File: src/rtl/alu_pkg.sv
// Shared definitions for the ALU issue controller: opcodes, slice selects,
// controller state encoding and the decoded control bundle.
package alu_pkg;

    localparam logic [2:0] OP_ADD  = 3'd0;
    localparam logic [2:0] OP_SUB  = 3'd1;
    localparam logic [2:0] OP_XOR  = 3'd2;
    localparam logic [2:0] OP_SLT  = 3'd3;
    localparam logic [2:0] OP_AND  = 3'd4;
    localparam logic [2:0] OP_NAND = 3'd5;
    localparam logic [2:0] OP_NOR  = 3'd6;
    localparam logic [2:0] OP_OR   = 3'd7;

    localparam logic [1:0] SEL_ADDSUB = 2'd0;
    localparam logic [1:0] SEL_XOR    = 2'd1;
    localparam logic [1:0] SEL_SLT    = 2'd2;
    localparam logic [1:0] SEL_LOGIC  = 2'd3;

    typedef enum logic [1:0] {
        IDLE   = 2'd0,
        SETTLE = 2'd1,
        RESP   = 2'd2
    } state_e;

    typedef struct packed {
        logic [1:0] sel;
        logic       use_or;
        logic       invflag;
    } alu_ctrl_t;

endpackage

File: src/rtl/alu_op_decode.sv
// Combinational map from a 3-bit opcode onto the ALU slice controls.
module alu_op_decode
    import alu_pkg::*;
(
    input  logic [2:0] op,
    output logic [1:0] sel,
    output logic       use_or,
    output logic       invflag
);

    alu_ctrl_t ctrl_s;

    // opcode to slice select / or-slice / invert decode
    always_comb begin
        ctrl_s = '{sel: SEL_ADDSUB, use_or: 1'b0, invflag: 1'b0};
        case (op)
            OP_ADD:  ctrl_s = '{sel: SEL_ADDSUB, use_or: 1'b0, invflag: 1'b0};
            OP_SUB:  ctrl_s = '{sel: SEL_ADDSUB, use_or: 1'b0, invflag: 1'b1};
            OP_XOR:  ctrl_s = '{sel: SEL_XOR,    use_or: 1'b0, invflag: 1'b0};
            OP_SLT:  ctrl_s = '{sel: SEL_SLT,    use_or: 1'b0, invflag: 1'b1};
            OP_AND:  ctrl_s = '{sel: SEL_LOGIC,  use_or: 1'b0, invflag: 1'b0};
            OP_NAND: ctrl_s = '{sel: SEL_LOGIC,  use_or: 1'b0, invflag: 1'b1};
            OP_NOR:  ctrl_s = '{sel: SEL_LOGIC,  use_or: 1'b1, invflag: 1'b1};
            OP_OR:   ctrl_s = '{sel: SEL_LOGIC,  use_or: 1'b1, invflag: 1'b0};
            default: ctrl_s = '{sel: SEL_ADDSUB, use_or: 1'b0, invflag: 1'b0};
        endcase
    end

    assign sel     = ctrl_s.sel;
    assign use_or  = ctrl_s.use_or;
    assign invflag = ctrl_s.invflag;

endmodule

File: src/rtl/alu_issue_ctrl.sv
// Issue controller for the combinational ALU: accepts a command, holds the
// operands steady while the gate-delayed ALU settles, then captures a response.
module alu_issue_ctrl
    import alu_pkg::*;
#(
    parameter int WIDTH         = 32,
    parameter int SETTLE_CYCLES = 4
) (
    input  logic             clk,
    input  logic             reset,
    input  logic             cmd_valid,
    output logic             cmd_ready,
    input  logic [2:0]       cmd_op,
    input  logic [WIDTH-1:0] cmd_a,
    input  logic [WIDTH-1:0] cmd_b,
    output logic [WIDTH-1:0] alu_a,
    output logic [WIDTH-1:0] alu_b,
    output logic [1:0]       alu_sel,
    output logic             alu_or,
    output logic             alu_invflag,
    input  logic [WIDTH-1:0] alu_result,
    input  logic             alu_carryout,
    input  logic             alu_overflow,
    output logic             rsp_valid,
    input  logic             rsp_ready,
    output logic [WIDTH-1:0] rsp_result,
    output logic             rsp_carryout,
    output logic             rsp_overflow,
    output logic             rsp_zero
);

    // Counter starts one below the settle time so capture lands exactly
    // SETTLE_CYCLES edges after the accept edge.
    localparam logic [3:0] SETTLE_LOAD = 4'(SETTLE_CYCLES - 1);

    state_e           state_q, state_d;
    logic [3:0]       cnt_q, cnt_d;
    logic             cmd_ready_q, cmd_ready_d;
    logic [WIDTH-1:0] alu_a_q, alu_a_d;
    logic [WIDTH-1:0] alu_b_q, alu_b_d;
    logic [1:0]       alu_sel_q, alu_sel_d;
    logic             alu_or_q, alu_or_d;
    logic             alu_invflag_q, alu_invflag_d;
    logic             rsp_valid_q, rsp_valid_d;
    logic [WIDTH-1:0] rsp_result_q, rsp_result_d;
    logic             rsp_carryout_q, rsp_carryout_d;
    logic             rsp_overflow_q, rsp_overflow_d;
    logic             rsp_zero_q, rsp_zero_d;

    logic [1:0]       dec_sel_s;
    logic             dec_or_s;
    logic             dec_inv_s;

    alu_op_decode u_decode (
        .op      (cmd_op),
        .sel     (dec_sel_s),
        .use_or  (dec_or_s),
        .invflag (dec_inv_s)
    );

    // next-state and next-output computation for the issue FSM
    always_comb begin
        state_d        = state_q;
        cnt_d          = cnt_q;
        cmd_ready_d    = cmd_ready_q;
        alu_a_d        = alu_a_q;
        alu_b_d        = alu_b_q;
        alu_sel_d      = alu_sel_q;
        alu_or_d       = alu_or_q;
        alu_invflag_d  = alu_invflag_q;
        rsp_valid_d    = rsp_valid_q;
        rsp_result_d   = rsp_result_q;
        rsp_carryout_d = rsp_carryout_q;
        rsp_overflow_d = rsp_overflow_q;
        rsp_zero_d     = rsp_zero_q;

        case (state_q)
            IDLE: begin
                if (cmd_valid && cmd_ready_q) begin
                    alu_a_d       = cmd_a;
                    alu_b_d       = cmd_b;
                    alu_sel_d     = dec_sel_s;
                    alu_or_d      = dec_or_s;
                    alu_invflag_d = dec_inv_s;
                    cnt_d         = SETTLE_LOAD;
                    cmd_ready_d   = 1'b0;
                    state_d       = SETTLE;
                end else begin
                    cmd_ready_d   = 1'b1;
                    state_d       = IDLE;
                end
            end
            SETTLE: begin
                cmd_ready_d = 1'b0;
                if (cnt_q == 4'd0) begin
                    rsp_result_d   = alu_result;
                    rsp_carryout_d = alu_carryout;
                    rsp_overflow_d = alu_overflow;
                    rsp_zero_d     = (alu_result == {WIDTH{1'b0}});
                    rsp_valid_d    = 1'b1;
                    state_d        = RESP;
                end else begin
                    cnt_d   = cnt_q - 4'd1;
                    state_d = SETTLE;
                end
            end
            RESP: begin
                if (rsp_ready) begin
                    rsp_valid_d = 1'b0;
                    cmd_ready_d = 1'b1;
                    state_d     = IDLE;
                end else begin
                    rsp_valid_d = 1'b1;
                    cmd_ready_d = 1'b0;
                    state_d     = RESP;
                end
            end
            default: begin
                // unused encoding: recover to a clean idle without a response
                rsp_valid_d = 1'b0;
                cmd_ready_d = 1'b0;
                cnt_d       = 4'd0;
                state_d     = IDLE;
            end
        endcase
    end

    // state and registered-output flops
    always_ff @(posedge clk or posedge reset) begin
        if (reset) begin
            state_q        <= IDLE;
            cnt_q          <= 4'd0;
            cmd_ready_q    <= 1'b0;
            alu_a_q        <= {WIDTH{1'b0}};
            alu_b_q        <= {WIDTH{1'b0}};
            alu_sel_q      <= 2'd0;
            alu_or_q       <= 1'b0;
            alu_invflag_q  <= 1'b0;
            rsp_valid_q    <= 1'b0;
            rsp_result_q   <= {WIDTH{1'b0}};
            rsp_carryout_q <= 1'b0;
            rsp_overflow_q <= 1'b0;
            rsp_zero_q     <= 1'b0;
        end else begin
            state_q        <= state_d;
            cnt_q          <= cnt_d;
            cmd_ready_q    <= cmd_ready_d;
            alu_a_q        <= alu_a_d;
            alu_b_q        <= alu_b_d;
            alu_sel_q      <= alu_sel_d;
            alu_or_q       <= alu_or_d;
            alu_invflag_q  <= alu_invflag_d;
            rsp_valid_q    <= rsp_valid_d;
            rsp_result_q   <= rsp_result_d;
            rsp_carryout_q <= rsp_carryout_d;
            rsp_overflow_q <= rsp_overflow_d;
            rsp_zero_q     <= rsp_zero_d;
        end
    end

    assign cmd_ready    = cmd_ready_q;
    assign alu_a        = alu_a_q;
    assign alu_b        = alu_b_q;
    assign alu_sel      = alu_sel_q;
    assign alu_or       = alu_or_q;
    assign alu_invflag  = alu_invflag_q;
    assign rsp_valid    = rsp_valid_q;
    assign rsp_result   = rsp_result_q;
    assign rsp_carryout = rsp_carryout_q;
    assign rsp_overflow = rsp_overflow_q;
    assign rsp_zero     = rsp_zero_q;

endmodule

File: config.mk
export PLATFORM = ihp-sg13g2
export DESIGN_NAME = alu_issue_ctrl
export DESIGN_NICKNAME = d
export VERILOG_FILES = /design/src/rtl/alu_pkg.sv /design/src/rtl/alu_op_decode.sv /design/src/rtl/alu_issue_ctrl.sv
export SDC_FILE = /design/constraint.sdc
export NUM_CORES = 1
export LEC_CHECK = 0
export ABC_AREA = 1
export BUFFER_PORTS_ARGS = -buffer_cell sg13g2_buf_2
export CORE_MARGIN = 20
export CORE_UTILIZATION = 52
export CTS_CLUSTER_SIZE = 5
export DETAILED_ROUTE_END_ITERATION = 12
export GPL_ROUTABILITY_DRIVEN = 0
export MAX_ROUTING_LAYER = Metal4
export PLACE_DENSITY_LB_ADDON = 0.08
export SLEW_MARGIN = 20
export SYNTH_ARGS = -nofsm -noshare
export SYNTH_HDL_FRONTEND = slang
export SYNTH_HIERARCHICAL = 1
export SYNTH_SLANG_ARGS = --single-unit
File: constraint.sdc
create_clock -name clk -period 4.3 [get_ports clk]
set_input_delay 0.86 -clock clk [delete_from_list [all_inputs] [get_ports clk]]
set_output_delay 0.86 -clock clk [all_outputs]
set_load 0.02 [all_outputs]
# Yosys cells after proc, flatten, opt, wreduce, memory -nomap -nowiden
# Memories as Yosys holds them, arrays and structs flattened. A register that Yosys moved wholly into a read port is not among the register bits.
# Index checks and enable logic that the tools add are counted.
# totals
in_bits	105
latchBits	0
ff_bits	107
mem_bits_rw	0
rom_bits	32
out_inout_bits	105
n_memories	1
elab_cells	40
# classes
n_mul	0
order_cmp	0
eq_ne	5
n_shift	0
n_reduce_logical	8
bitwise_logic	2
div	0
muxes	13
addsub	1
# memory_table
memory	words	width	rd	rd_ports_with_merged_regs	wr	line	source
(name not given)	8	4	1	1	0	alu_op_decode.sv:16	case (op)
# ops
cell	count
$logic_not 32->1	1
$pmux 4 s3	1
$mux 4	2
$ne 2x2->1 const B	3
$pmux 2 s3	1
$reduce_and 2->1	3
$mux 1	5
$logic_not 4->1	1
$mux 2	2
$sub 4x1->4 const B	1
$pmux 1 s3	1
$reduce_and 3->1	1
$eq 2x1->1 const B	1
$eq 2x2->1 const B	1
$logic_not 2->1	1
$not 1->1	2
$pmux 1 s2	1
$logic_and 1x1->1	1

# Logic depth before layout (Yosys ltp)
# Gate-level depths: netlist (run 1).
# depth
depth_word	3
mapped_depth	7
mapped_depth_nobuf	7

# By module
# Netlist (run 1), hierarchy kept.
# modules_own_cells
mod	area_per_inst_um2	n_inst	cells_each	seq_area_each_um2
alu_issue_ctrl	8193.8	1	371	5437.8
alu_op_decode	76.2	1	10	0.0

# Worst setup path after synthesis (run 1)
# Ideal clock, no wire load.
# synth_path
path_type	input to register
from	in cmd_valid
to	reg alu_b_q[0], in the netlist alu_b[0]
t_arrival_ps	1437
setup_slack_ps	2741
path_stages	6
required_ps	4178
path_cell_list	nand2_1 > nand2b_1 > buf_4 > buf_8 > buf_4 > mux2_1
# synth_via
elab_chain_len	2
# synth_rtl
item	line	source
start, declared	alu_issue_ctrl.sv:11	input logic cmd_valid,
$logic_and 1x1->1	alu_issue_ctrl.sv:79	if (cmd_valid && cmd_ready_q) begin
$reduce_and 2->1 (no line)	n/a	
end signal, assigned	alu_issue_ctrl.sv:135	alu_b_q <= {WIDTH{1'b0}};
end signal, assigned	alu_issue_ctrl.sv:149	alu_b_q <= alu_b_d;
end, declared	alu_issue_ctrl.sv:40	logic [WIDTH-1:0] alu_b_q, alu_b_d;
# No other way between the ends.
# A chain may end at the register's enable or synchronous reset.

# Final worst setup path (run 1)
# layout_path
from	in cmd_valid
to	reg alu_a_q[23], in the netlist alu_a[23]
# layout_via
elab_chain_len	2
# layout_rtl
item	line	source
$logic_and 1x1->1	alu_issue_ctrl.sv:79	
$reduce_and 2->1 (no line)	n/a	
end signal, assigned	alu_issue_ctrl.sv:134	alu_a_q <= {WIDTH{1'b0}};
end signal, assigned	alu_issue_ctrl.sv:148	alu_a_q <= alu_a_d;
end, declared	alu_issue_ctrl.sv:39	logic [WIDTH-1:0] alu_a_q, alu_a_d;
# No other way between the ends.

==> results of run 1 <==
==> worst max path at each step <==
stage                          from         to  slack [ns]  cells after the start
after floorplan               reset   alu_a[0]        1.33                      1
after global routing      cmd_valid  alu_a[21]        2.17                      8
after CTS                 cmd_valid  alu_a[23]        2.27                      8
final                     cmd_valid  alu_a[23]        2.28                      8
after global placement    cmd_valid  alu_a[21]        1.98                      8
after detailed placement  cmd_valid  alu_a[23]        1.91                      8
==> layer usage <==
metal,part of all wire,track usage,wire [um]
Metal2,0.51,0.194,8780
Metal3,0.48,0.147,8310
Metal4,0.0061,0,105
Metal5,0,-,0
==> tightest hold or removal path: cells and delay by family (launching register included) <==
kind	cells	cell delay (ns)
simple gates	1	0.04
flops	1	0.18
compound gates	1	0.04
==> logic make-up after synthesis <==
logic type / synth area share
buf+inv: 0.0559
flops: 0.658
compound gates: 0.0546
mux: 0.149
simple gates: 0.0827
==> through the flow <==
step	worst slack, ns	instance area (um^2)
after floorplan	1.33	8270
after CTS	2.27	10600
after global placement	1.98	10200
final	2.28	10600
after detailed placement	1.91	10200
after global routing	2.17	10600
==> power by group through the flow <==
stage / clock [W] / combinational, W / sequential (W)
finish: 0.000503 / 0.00123 / 0.00226
global route: 0.000549 / 0.00133 / 0.00231
CTS: 0.000517 / 0.00125 / 0.00227
detailed placement: 0 / 0.00124 / 0.00228
global placement: 0 / 0.00122 / 0.00228
floorplan: 0 / 0.000481 / 0.00252
==> registers in the layout, summed over array words and instances (netlist names) <==
register,flops
cmd_ready,1
alu_invflag,1
alu_b,32
rsp_overflow,1
alu_or,1
state_q,2
rsp_result,32
cnt_q,4
rsp_zero,1
rsp_carryout,1
alu_a,32
alu_sel,2
rsp_valid,1
==> cell usage in the layout (no fill, tap or decap) <==
| cell | count |
|---|---|
| nor2_1 | 25 |
| nand2_2 | 2 |
| nand2b_1 | 1 |
| buf_1 | 38 |
| a21o_1 | 2 |
| nor2_2 | 2 |
| mux2_1 | 68 |
| nor2b_1 | 1 |
| dfrbpq_1 | 111 |
| a21oi_1 | 5 |
| buf_4 | 1 |
| buf_2 | 210 |
| inv_1 | 47 |
| nor3_2 | 1 |
| inv_2 | 1 |
| nand3_1 | 2 |
| buf_8 | 16 |
| o21ai_1 | 42 |
| nand2_1 | 56 |
==> synth_stat cells, drive strengths merged <==
cell | instances | area share
dfrbpq | 111 | 0.66
mux2 | 68 | 0.15
nand2 | 58 | 0.052
inv | 47 | 0.031
o21ai | 42 | 0.046
nor2 | 27 | 0.025
buf | 16 | 0.025
a21oi | 5 | 0.0055
a21o | 2 | 0.0031
nand3 | 2 | 0.0022
nand2b | 1 | 0.0011
nor2b | 1 | 0.0011
nor3 | 1 | 0.0020
==> area by class of cell <==
| type | count | area [um^2] | share of cell area |
|---|---|---|---|
| clock buffer | 17 | 392 | 0.0368 |
| sequential | 111 | 5440 | 0.511 |
| timing repair buffer | 248 | 2180 | 0.205 |
| multi-input combinational | 207 | 2370 | 0.223 |
| inverter | 47 | 258 | 0.0242 |
| clock inverter | 1 | 5.44 | 0.000511 |
==> reports/metrics.csv, run 1 <==
stage;metric;value;unit
yosys;ys_types;18;
layout;area_growth;28.7;%
sta;timing.fmax;496;MHz
yosys;syn_area;8270;um^2
detailed_routing;drt_pre_antenna_iters;4;
sta;setup_violations;0;
placed_design;port_buffers;209;
grt;grt_pass1_wl;26.4;mm
yosys;synth_nets;486;
clock_tree;cts.hold.buffers_added;0;
yosys;synthCells;381;
grt;grt.total_usage;0.117;
status;violations;fanout limit;
critical_path;r2r-start;state_q[1];
layout;fin_util;0.700;
min_path;hold_end;rsp_result[30];
clock_tree;postCtsSetupBuffers;0;
clock_tree;clockBufferDepth;2;
detailed_routing;vias;3362;
critical_path;r2r-end;alu_a[23];
yosys;syn_area_per_cell;21.7;um^2
min_path;hp-class;flip-flop to flip-flop;
power_and_ir_drop;power_density;375;nW/um^2
clock_tree;clkSlewWorstSetupHoldPaths;0.04;ns
critical_path;critPathKind;input port to flip-flop;
critical_path;cp_num_buf_inv;5;
critical_path;end_kind;flip-flop;
yosys;synth_seq_cells;111;
layout;antennaDiodeCount;0;
detailed_routing;dr.first_iter.drc_count;76;
power_and_ir_drop;p_leak;365;nW
min_path;worstHoldStart;rsp_result[30];
floorplan;num_rows;32;
power_and_ir_drop;p_sw_frac;0.263;
sta;maxSlewViolCount;0;
sta;tns;0;ns
layout;drive_gt1_frac;0.369;
min_path;min_path_cells;2;
grt;grt_max_degree;17;
placed_design;hpwl;14.5;mm
critical_path;crit_arrival;2.23;ns
clock_tree;tritoncts;done;
floorplan;die-area;27600;um^2
critical_path;path_cells;buf_2, nand2_1, nand2b_1, buf_2, buf_1, buf_1, buf_1, mux2_1;
critical_path;crit_required;4.51;ns
layout;layout.cells.non_filler;631;
sta;drv_fanout;1;
power_and_ir_drop;clock_power_share;0.126;
floorplan;core_area;15200;um^2
floorplan;die_y;166;um
clock_tree;clock_latency;0.33;ns
power_and_ir_drop;power.total;0.00399;W
placed_design;dp.cells;613;
layout;layout.nets;737;
critical_path;crit_family;buffers and inverters;
power_and_ir_drop;power_frac_comb;0.307;
power_and_ir_drop;p_sw;0.00105;W
status;status;finished, violations left;
sta;worst_hold_slack;0.290;ns
sta;period_minus_slack;2.02;ns
clock_tree;cts-root-buf;buf_4;
layout;fillers;688;
clock_tree;clock-sinks;111;
power_and_ir_drop;seq_power_share;0.567;
critical_path;cp_max_fo;8;
sta;hold_viol;0;
critical_path;r2r_slack;2.65;ns
grt;grt_antenna_before_repair;0;
clock_tree;cts-resized-gates;0;
detailed_routing;totalWireLength;17.2;mm
detailed_routing;drc_errors;0;
detailed_routing;vias_per_cell;5.33;
grt;grt_pass1_vias;3899;
floorplan;start_util;0.544;
floorplan;tap_cells;0;
critical_path;critPathMaxStageDelay;0.24;ns
sta;relSlewSlack;0.902;
critical_path;reg2reg_depth;7;
sta;rsz0062_at_grt;no;
detailed_routing;antenna_left;0;
critical_path;cp-start-kind;input port;
sta;clock_skew;0.00361;ns
sta;final.period_utilization;0.469;
sta;worst_pin_slew;0.246;ns
floorplan;die_w;166;um
detailed_routing;avgRoutedWirePerCell;27.3;um
floorplan;io_pins;210;
clock_tree;cts_buffers;17;
yosys;synth-seq-area-share;0.658;
power_and_ir_drop;ir_worst_vdd;4.82;mV
run;cap_violations;0;
power_and_ir_drop;intPower;0.00294;W
clock_tree;htreeDepth;4;
critical_path;slowest_stage;buf_1;
grt;overflow;0;
critical_path;cp_common_cell;buf_1;
yosys;yosysWarnings;4;
Note: power is estimated with default switching activity, not from simulation.
==> run 2: changes to the inputs <==
CORE_UTILIZATION = 49   (was 52)
clock period = 1.9 ns   (was 4.3 ns; I/O delays follow)
==> run 2 against run 1 <==
The flow still finishes with violations (fanout limit). Flip-flop and latch count did not move. Via count down 3.0%. Critical path depth decreased by 2. Clock power up 130%. Sequential power is 130% higher. First-iteration DRC count is 70% higher. Sequential share of layout area decreased by 0.12 points. Design area grew 0.24%. Global-route usage shrank 0.37 points. Critical path type is now flip-flop to flip-flop. Core utilization decreased by 4.0 points. Clock skew about the same. Count of clock-buffer cells in the layout is the same.
==> reports/metrics.csv, run 2 (synthesized netlist as in run 1, its figures left out) <==
stage;metric;value;unit;change
floorplan;start_util;0.512;;-0.0321
sta;relSlewSlack;0.903;;+0.00147
floorplan;die-area;28900;um^2;+4.6%
sta;final.setup.worst_slack;0.704;ns;-1.58 ns
clock_tree;cts-root-buf;buf_4;;
clock_tree;cts-resized-gates;0;;unchanged
critical_path;crit_family;buffers and inverters;;
sta;clock_skew;0.00401;ns;+0.000402 ns
placed_design;hpwl;14.5;mm;-0.25%
sta;tns;0;ns;unchanged
sta;maxSlewViolCount;0;;unchanged
floorplan;die_w;170;um;+2.3%
floorplan;num_rows;33;;+3.1%
layout;final_cell_mix;buf_2 (211), dfrbpq_1 (111), mux2_1 (68);;
sta;worst_pin_slew;0.243;ns;-0.00368 ns
floorplan;io_pins;210;;unchanged
power_and_ir_drop;seq_power_share;0.565;;-0.002
power_and_ir_drop;p_sw;0.00236;W;+120%
power_and_ir_drop;p_sw_frac;0.261;;-0.00206
run;cap_violations;0;;unchanged
power_and_ir_drop;intPower;0.00666;W;+130%
critical_path;cp_num_buf_inv;3;;-2
power_and_ir_drop;ir_worst_vdd;23.8;mV;+390%
floorplan;tap_cells;0;;unchanged
critical_path;crit_required;2.10;ns;-2.41 ns
placed_design;placed_cell_area;10300;um^2;+0.25%
power_and_ir_drop;clock_power_share;0.127;;about the same
layout;layout.nets;739;;+0.27%
critical_path;end_kind;flip-flop;;
detailed_routing;drt_pre_antenna_iters;4;;unchanged
layout;antennaDiodeCount;0;;unchanged
detailed_routing;dr.first_iter.drc_count;129;;+70%
layout;fin_util;0.660;;-0.0397
min_path;hp-class;input port to flip-flop;;
clock_tree;cts.hold.buffers_added;0;;unchanged
clock_tree;clock_latency;0.33;ns;about the same
grt;overflow;0;;unchanged
power_and_ir_drop;power_frac_comb;0.308;;about the same
clock_tree;cts_buffers;17;;unchanged
critical_path;critPathMaxStageDelay;0.22;ns;-0.02 ns
placed_design;port_buffers;209;;unchanged
power_and_ir_drop;power_density;846;nW/um^2;+130%
detailed_routing;avgRoutedWirePerCell;27.0;um;-0.86%
layout;final_cell_area;10700;um^2;+0.24%
floorplan;core_area;16200;um^2;+6.3%
critical_path;cp-start-kind;flip-flop;;
critical_path;crit_arrival;1.40;ns;-0.83 ns
status;violations;fanout limit;;
sta;timing.fmax;836;MHz;
detailed_routing;totalWireLength;17.1;mm;-0.55%
sta;drv_fanout;1;;unchanged
layout;layout.cells.non_filler;633;;+0.32%
grt;grt_max_degree;17;;unchanged
detailed_routing;vias;3262;;-3.0%
critical_path;slowest_stage;dfrbpq_1;;
critical_path;cp_max_fo;8;;unchanged
clock_tree;clockBufferDepth;2;;unchanged
clock_tree;htreeDepth;4;;unchanged
layout;area_growth;29.0;%;
clock_tree;clock-sinks;111;;unchanged
sta;rsz0062_at_grt;no;;
layout;final_common_cell;buf_2;;
critical_path;cp_common_cell;buf_1;;
layout;drive_gt1_frac;0.373;;+0.00357
detailed_routing;metal3_length;8.20;mm;-1.3%
grt;grt_pass1_vias;3846;;-1.4%
critical_path;path_cells;inv_1, nor2_2, nand3_1, buf_1, buf_1, o21ai_1;;
critical_path;critPathKind;flip-flop to flip-flop;;
detailed_routing;drt-metal2-wl;8.80;mm;+0.15%
grt;grt.total_usage;0.113;;-0.00371
clock_tree;postCtsSetupBuffers;0;;unchanged
power_and_ir_drop;p_leak;419;nW;+15%
detailed_routing;vias_per_cell;5.15;;-3.3%
sta;setup_violations;0;;unchanged
clock_tree;tritoncts;done;;
clock_tree;clkSlewWorstSetupHoldPaths;0.04;ns;about the same
floorplan;die_y;170;um;+2.3%
placed_design;pre_cts_ws;0.521;ns;-1.39 ns
grt;grt_antenna_before_repair;0;;unchanged
grt;grt_pass1_wl;25.8;mm;-2.1%
detailed_routing;antenna_left;0;;unchanged
sta;hold_viol;0;;unchanged
sta;final.period_utilization;0.629;;
placed_design;dp.cells;615;;+0.33%
status;status;finished, violations left;;
detailed_routing;drc_errors;0;;unchanged
detailed_routing;metal4_length;103;um;-1.9%
sta;period_minus_slack;1.20;ns;
## run 2: cell count changes in the layout (fill, tap and decap cells not counted), sizes merged
cell and change:
buf +2
## run 2: metrics by stage
| step | power [W] | hold slack [ns] |
|---|---|---|
| global route | 0.00948 | 0.202 |
| finish | 0.00902 | 0.223 |
| CTS | 0.00912 | 0.207 |
| detailed placement | 0.00797 | 0.281 |
| global placement | 0.00792 | 0.278 |
| floorplan | 0.00677 | 0.267 |
## run 2: power groups by stage
stage	Sequential, W	Combinational (W)	Clock [W]
after floorplan	0.00569	0.00109	0
after global placement	0.00514	0.00278	0
after detailed placement	0.00514	0.00282	0
after CTS	0.00512	0.00282	0.00117
after global routing	0.00520	0.00302	0.00125
final	0.00510	0.00277	0.00115
## run 2: path summary, 6_finish.rpt
| kind | from | to | slack, ns | depth (start not counted) |
|---|---|---|---|---|
| worst max-delay path | state_q[0] | rsp_result[16] | 0.70 | 6 |
| worst min-delay path | alu_overflow | rsp_overflow | 0.22 | 3 |
| worst max register to register | state_q[0] | rsp_result[16] | 0.70 | 6 |
| worst min register to register | rsp_result[28] | rsp_result[28] | 0.29 | 2 |
| max in group asynchronous | reset | alu_or | 1.07 | 4 |
| min in group asynchronous | reset | alu_a[7] | 0.33 | 2 |
## run 2: worst min-delay path: cells and delay by family
family / cells / cell delay (ns)
buffers and inverters: 2 / 0.09
AO/OA/AOI/OAI: 1 / 0.05
## run 2: final cells by class
| cell class | count | area (um^2) |
|---|---|---|
| clock buffers | 17 | 392 |
| fillers | 789 | 5500 |
| clock inverters | 1 | 5.44 |
| inverters | 47 | 259 |
| repair buffers | 250 | 2200 |
| flip-flops and latches | 111 | 5440 |
| multi-input cells | 207 | 2370 |
## run 2: per-layer routing
metal	track usage	vias to the layer above	share of wire
Metal2	0.192	1421	0.51
Metal3	0.139	12	0.48
Metal4	0	0	0.0060
Metal5	-	-	0
Metal1	-	1829	-
==> run 3: changes to the inputs <==
CORE_UTILIZATION = 44   (was 49)
clock period = 1.1 ns   (was 1.9 ns; I/O delays follow)
==> run 3 against run 2 <==
The flow still finishes with violations (fanout limit). Final cell count is 2.5% higher. Count of clock-buffer cells in the layout unchanged. Hold slack got worse by 0.16 ns. Core utilization is 5.7 points lower. Register-to-register slack worse by 0.61 ns. Clock power rose by 76%. Design area up 2.3%. Power rose by 75%. Worst setup slack got worse by 0.61 ns. Critical endpoint is now alu_a[0].
==> reports/metrics.csv, run 3 (synthesized netlist as in run 1, its figures left out) <==
stage;metric;value;unit;change
floorplan;die_y;177;um;+4.2%
detailed_routing;avgRoutedWirePerCell;27.8;um;+3.0%
detailed_routing;drc_errors;0;;unchanged
floorplan;die-area;31400;um^2;+8.6%
placed_design;hpwl;15.2;mm;+4.8%
layout;layout.cells.non_filler;649;;+2.5%
status;violations;fanout limit;;
grt;grt_pass1_vias;3857;;+0.29%
clock_tree;clkSlewWorstSetupHoldPaths;0.04;ns;about the same
floorplan;io_pins;210;;unchanged
critical_path;cp_max_fo;8;;unchanged
floorplan;die_w;177;um;+4.2%
detailed_routing;totalWireLength;18.1;mm;+5.6%
floorplan;start_util;0.457;;-0.0546
sta;maxSlewViolCount;0;;unchanged
detailed_routing;drt_pre_antenna_iters;4;;unchanged
layout;layout.nets;755;;+2.2%
sta;hold_viol;0;;unchanged
sta;relSlewSlack;0.913;;+0.00930
sta;drv_fanout;1;;unchanged
layout;final_cell_mix;buf_2 (223), dfrbpq_1 (111), mux2_1 (68);;
placed_design;port_buffers;209;;unchanged
layout;drive_gt1_frac;0.401;;+0.0278
sta;timing.fmax;997;MHz;+19%
power_and_ir_drop;p_leak;521;nW;+25%
clock_tree;clock-sinks;111;;unchanged
clock_tree;cts-root-buf;buf_4;;
sta;clock_skew;0.00688;ns;+0.00286 ns
placed_design;placed_cell_area;10500;um^2;+2.3%
power_and_ir_drop;ir_worst_vdd;32.3;mV;+36%
clock_tree;clockBufferDepth;2;;unchanged
detailed_routing;vias_per_cell;5.19;;+0.67%
critical_path;crit_required;1.32;ns;-0.78 ns
layout;final_common_cell;buf_2;;
clock_tree;htreeDepth;4;;unchanged
sta;final.period_utilization;0.912;;+0.283
critical_path;cp_common_cell;buf_4;;
status;status;finished, violations left;;
grt;grt.total_usage;0.108;;-0.00499
detailed_routing;antenna_left;0;;unchanged
power_and_ir_drop;power_density;1450;nW/um^2;+71%
detailed_routing;vias;3367;;+3.2%
clock_tree;clock_latency;0.34;ns;about the same
layout;fillers;954;;+21%
layout;final_cell_area;10900;um^2;+2.3%
critical_path;slowest_stage;dfrbpq_1;;
critical_path;crit_family;buffers and inverters;;
min_path;hp-class;input port to flip-flop;;
critical_path;path_cells;nor2_2, nand2b_1, buf_8, buf_4, buf_4, mux2_1;;
layout;antennaDiodeCount;0;;unchanged
detailed_routing;dr.first_iter.drc_count;111;;-14%
run;cap_violations;0;;unchanged
floorplan;core_area;18100;um^2;+12%
clock_tree;tritoncts;done;;
grt;grt_max_degree;17;;unchanged
critical_path;end_kind;flip-flop;;
layout;multi_input_area;2370;um^2;unchanged
critical_path;critPathKind;flip-flop to flip-flop;;
layout;area_growth;32.0;%;
grt;grt_antenna_before_repair;0;;unchanged
sta;setup_violations;0;;unchanged
floorplan;tap_cells;0;;unchanged
critical_path;cp_num_buf_inv;3;;unchanged
clock_tree;cts_buffers;17;;unchanged
floorplan;num_rows;35;;+6.1%
critical_path;cp-start-kind;flip-flop;;
critical_path;crit_arrival;1.22;ns;-0.18 ns
grt;overflow;0;;unchanged
layout;regArea;5440;um^2;unchanged
placed_design;dp.cells;629;;+2.3%
critical_path;critPathMaxStageDelay;0.23;ns;about the same
sta;worst_pin_slew;0.219;ns;-0.0233 ns
sta;period_minus_slack;1.00;ns;-0.193 ns
grt;grt_pass1_wl;26.9;mm;+4.1%
[run 3: changes by cell type in the layout (fill, tap and decap cells not counted), sizes merged]
| cell | delta |
|---|---|
| buf | +16 |
[run 3: what timing repair did]
action                                  4_1_cts  5_1_grt
hold endpoints to repair                      0        0
setup buffers                                 0        2
endpoints found under the setup margin        0       20
gates resized for setup                       0        0
hold buffers                                  0        0
[run 3: worst paths after layout]
check / start / end / slack (ns) / cells past startpoint
max: state_q[1] / alu_a[0] / 0.1 / 6
min: rsp_ready / cmd_ready / 0.06 / 3
max reg2reg: state_q[1] / alu_a[0] / 0.1 / 6
min reg2reg: rsp_result[10] / rsp_result[10] / 0.29 / 2
max in group asynchronous: reset / alu_b[3] / 0.56 / 4
min in group asynchronous: reset / cnt_q[2] / 0.22 / 3
[run 3: layout make-up]
cell class / instances / share of cell area
clock inverters: 1 / 0.000499
flip-flops and latches: 111 / 0.498
repair buffers: 266 / 0.224
clock buffers: 17 / 0.0359
multi-input cells: 207 / 0.217
inverters: 47 / 0.0241
[run 3: stage by stage]
| stage | hold WS, ns | setup TNS, ns | worst slack, ns | total power [W] | utilization |
|---|---|---|---|---|---|
| floorplan | 0.267 | 0 | 0.168 | 0.0117 | - |
| global placement | 0.277 | 0 | 0.0532 | 0.0139 | 0.580 |
| detailed placement | 0.281 | 0 | 0.0204 | 0.0140 | 0.580 |
| CTS | 0.0412 | 0 | 0.0716 | 0.0160 | 0.602 |
| global route | 0.0240 | -0.0191 | -0.00881 | 0.0166 | 0.603 |
| finish | 0.0594 | 0 | 0.0966 | 0.0158 | 0.603 |
[run 3: power by group]
group          internal, W  switching, W
combinational      0.00239       0.00260
clock              0.00110      0.000919
sequential         0.00816      0.000650
[run 3: worst reg2reg max path, stage by stage, from the launching register on]
cell      delay (ns)
dfrbpq_1        0.23
nor2_2          0.07
nand2b_1        0.07
buf_8           0.10
buf_4           0.12
buf_4           0.13
mux2_1          0.17
[run 3: layer usage]
| layer | routed length [um] | vias up | track usage |
|---|---|---|---|
| Metal5 | 0 | - | - |
| Metal1 | - | 1868 | - |
| Metal4 | 55 | 0 | 0 |
| Metal2 | 9570 | 1487 | 0.188 |
| Metal3 | 8440 | 12 | 0.130 |
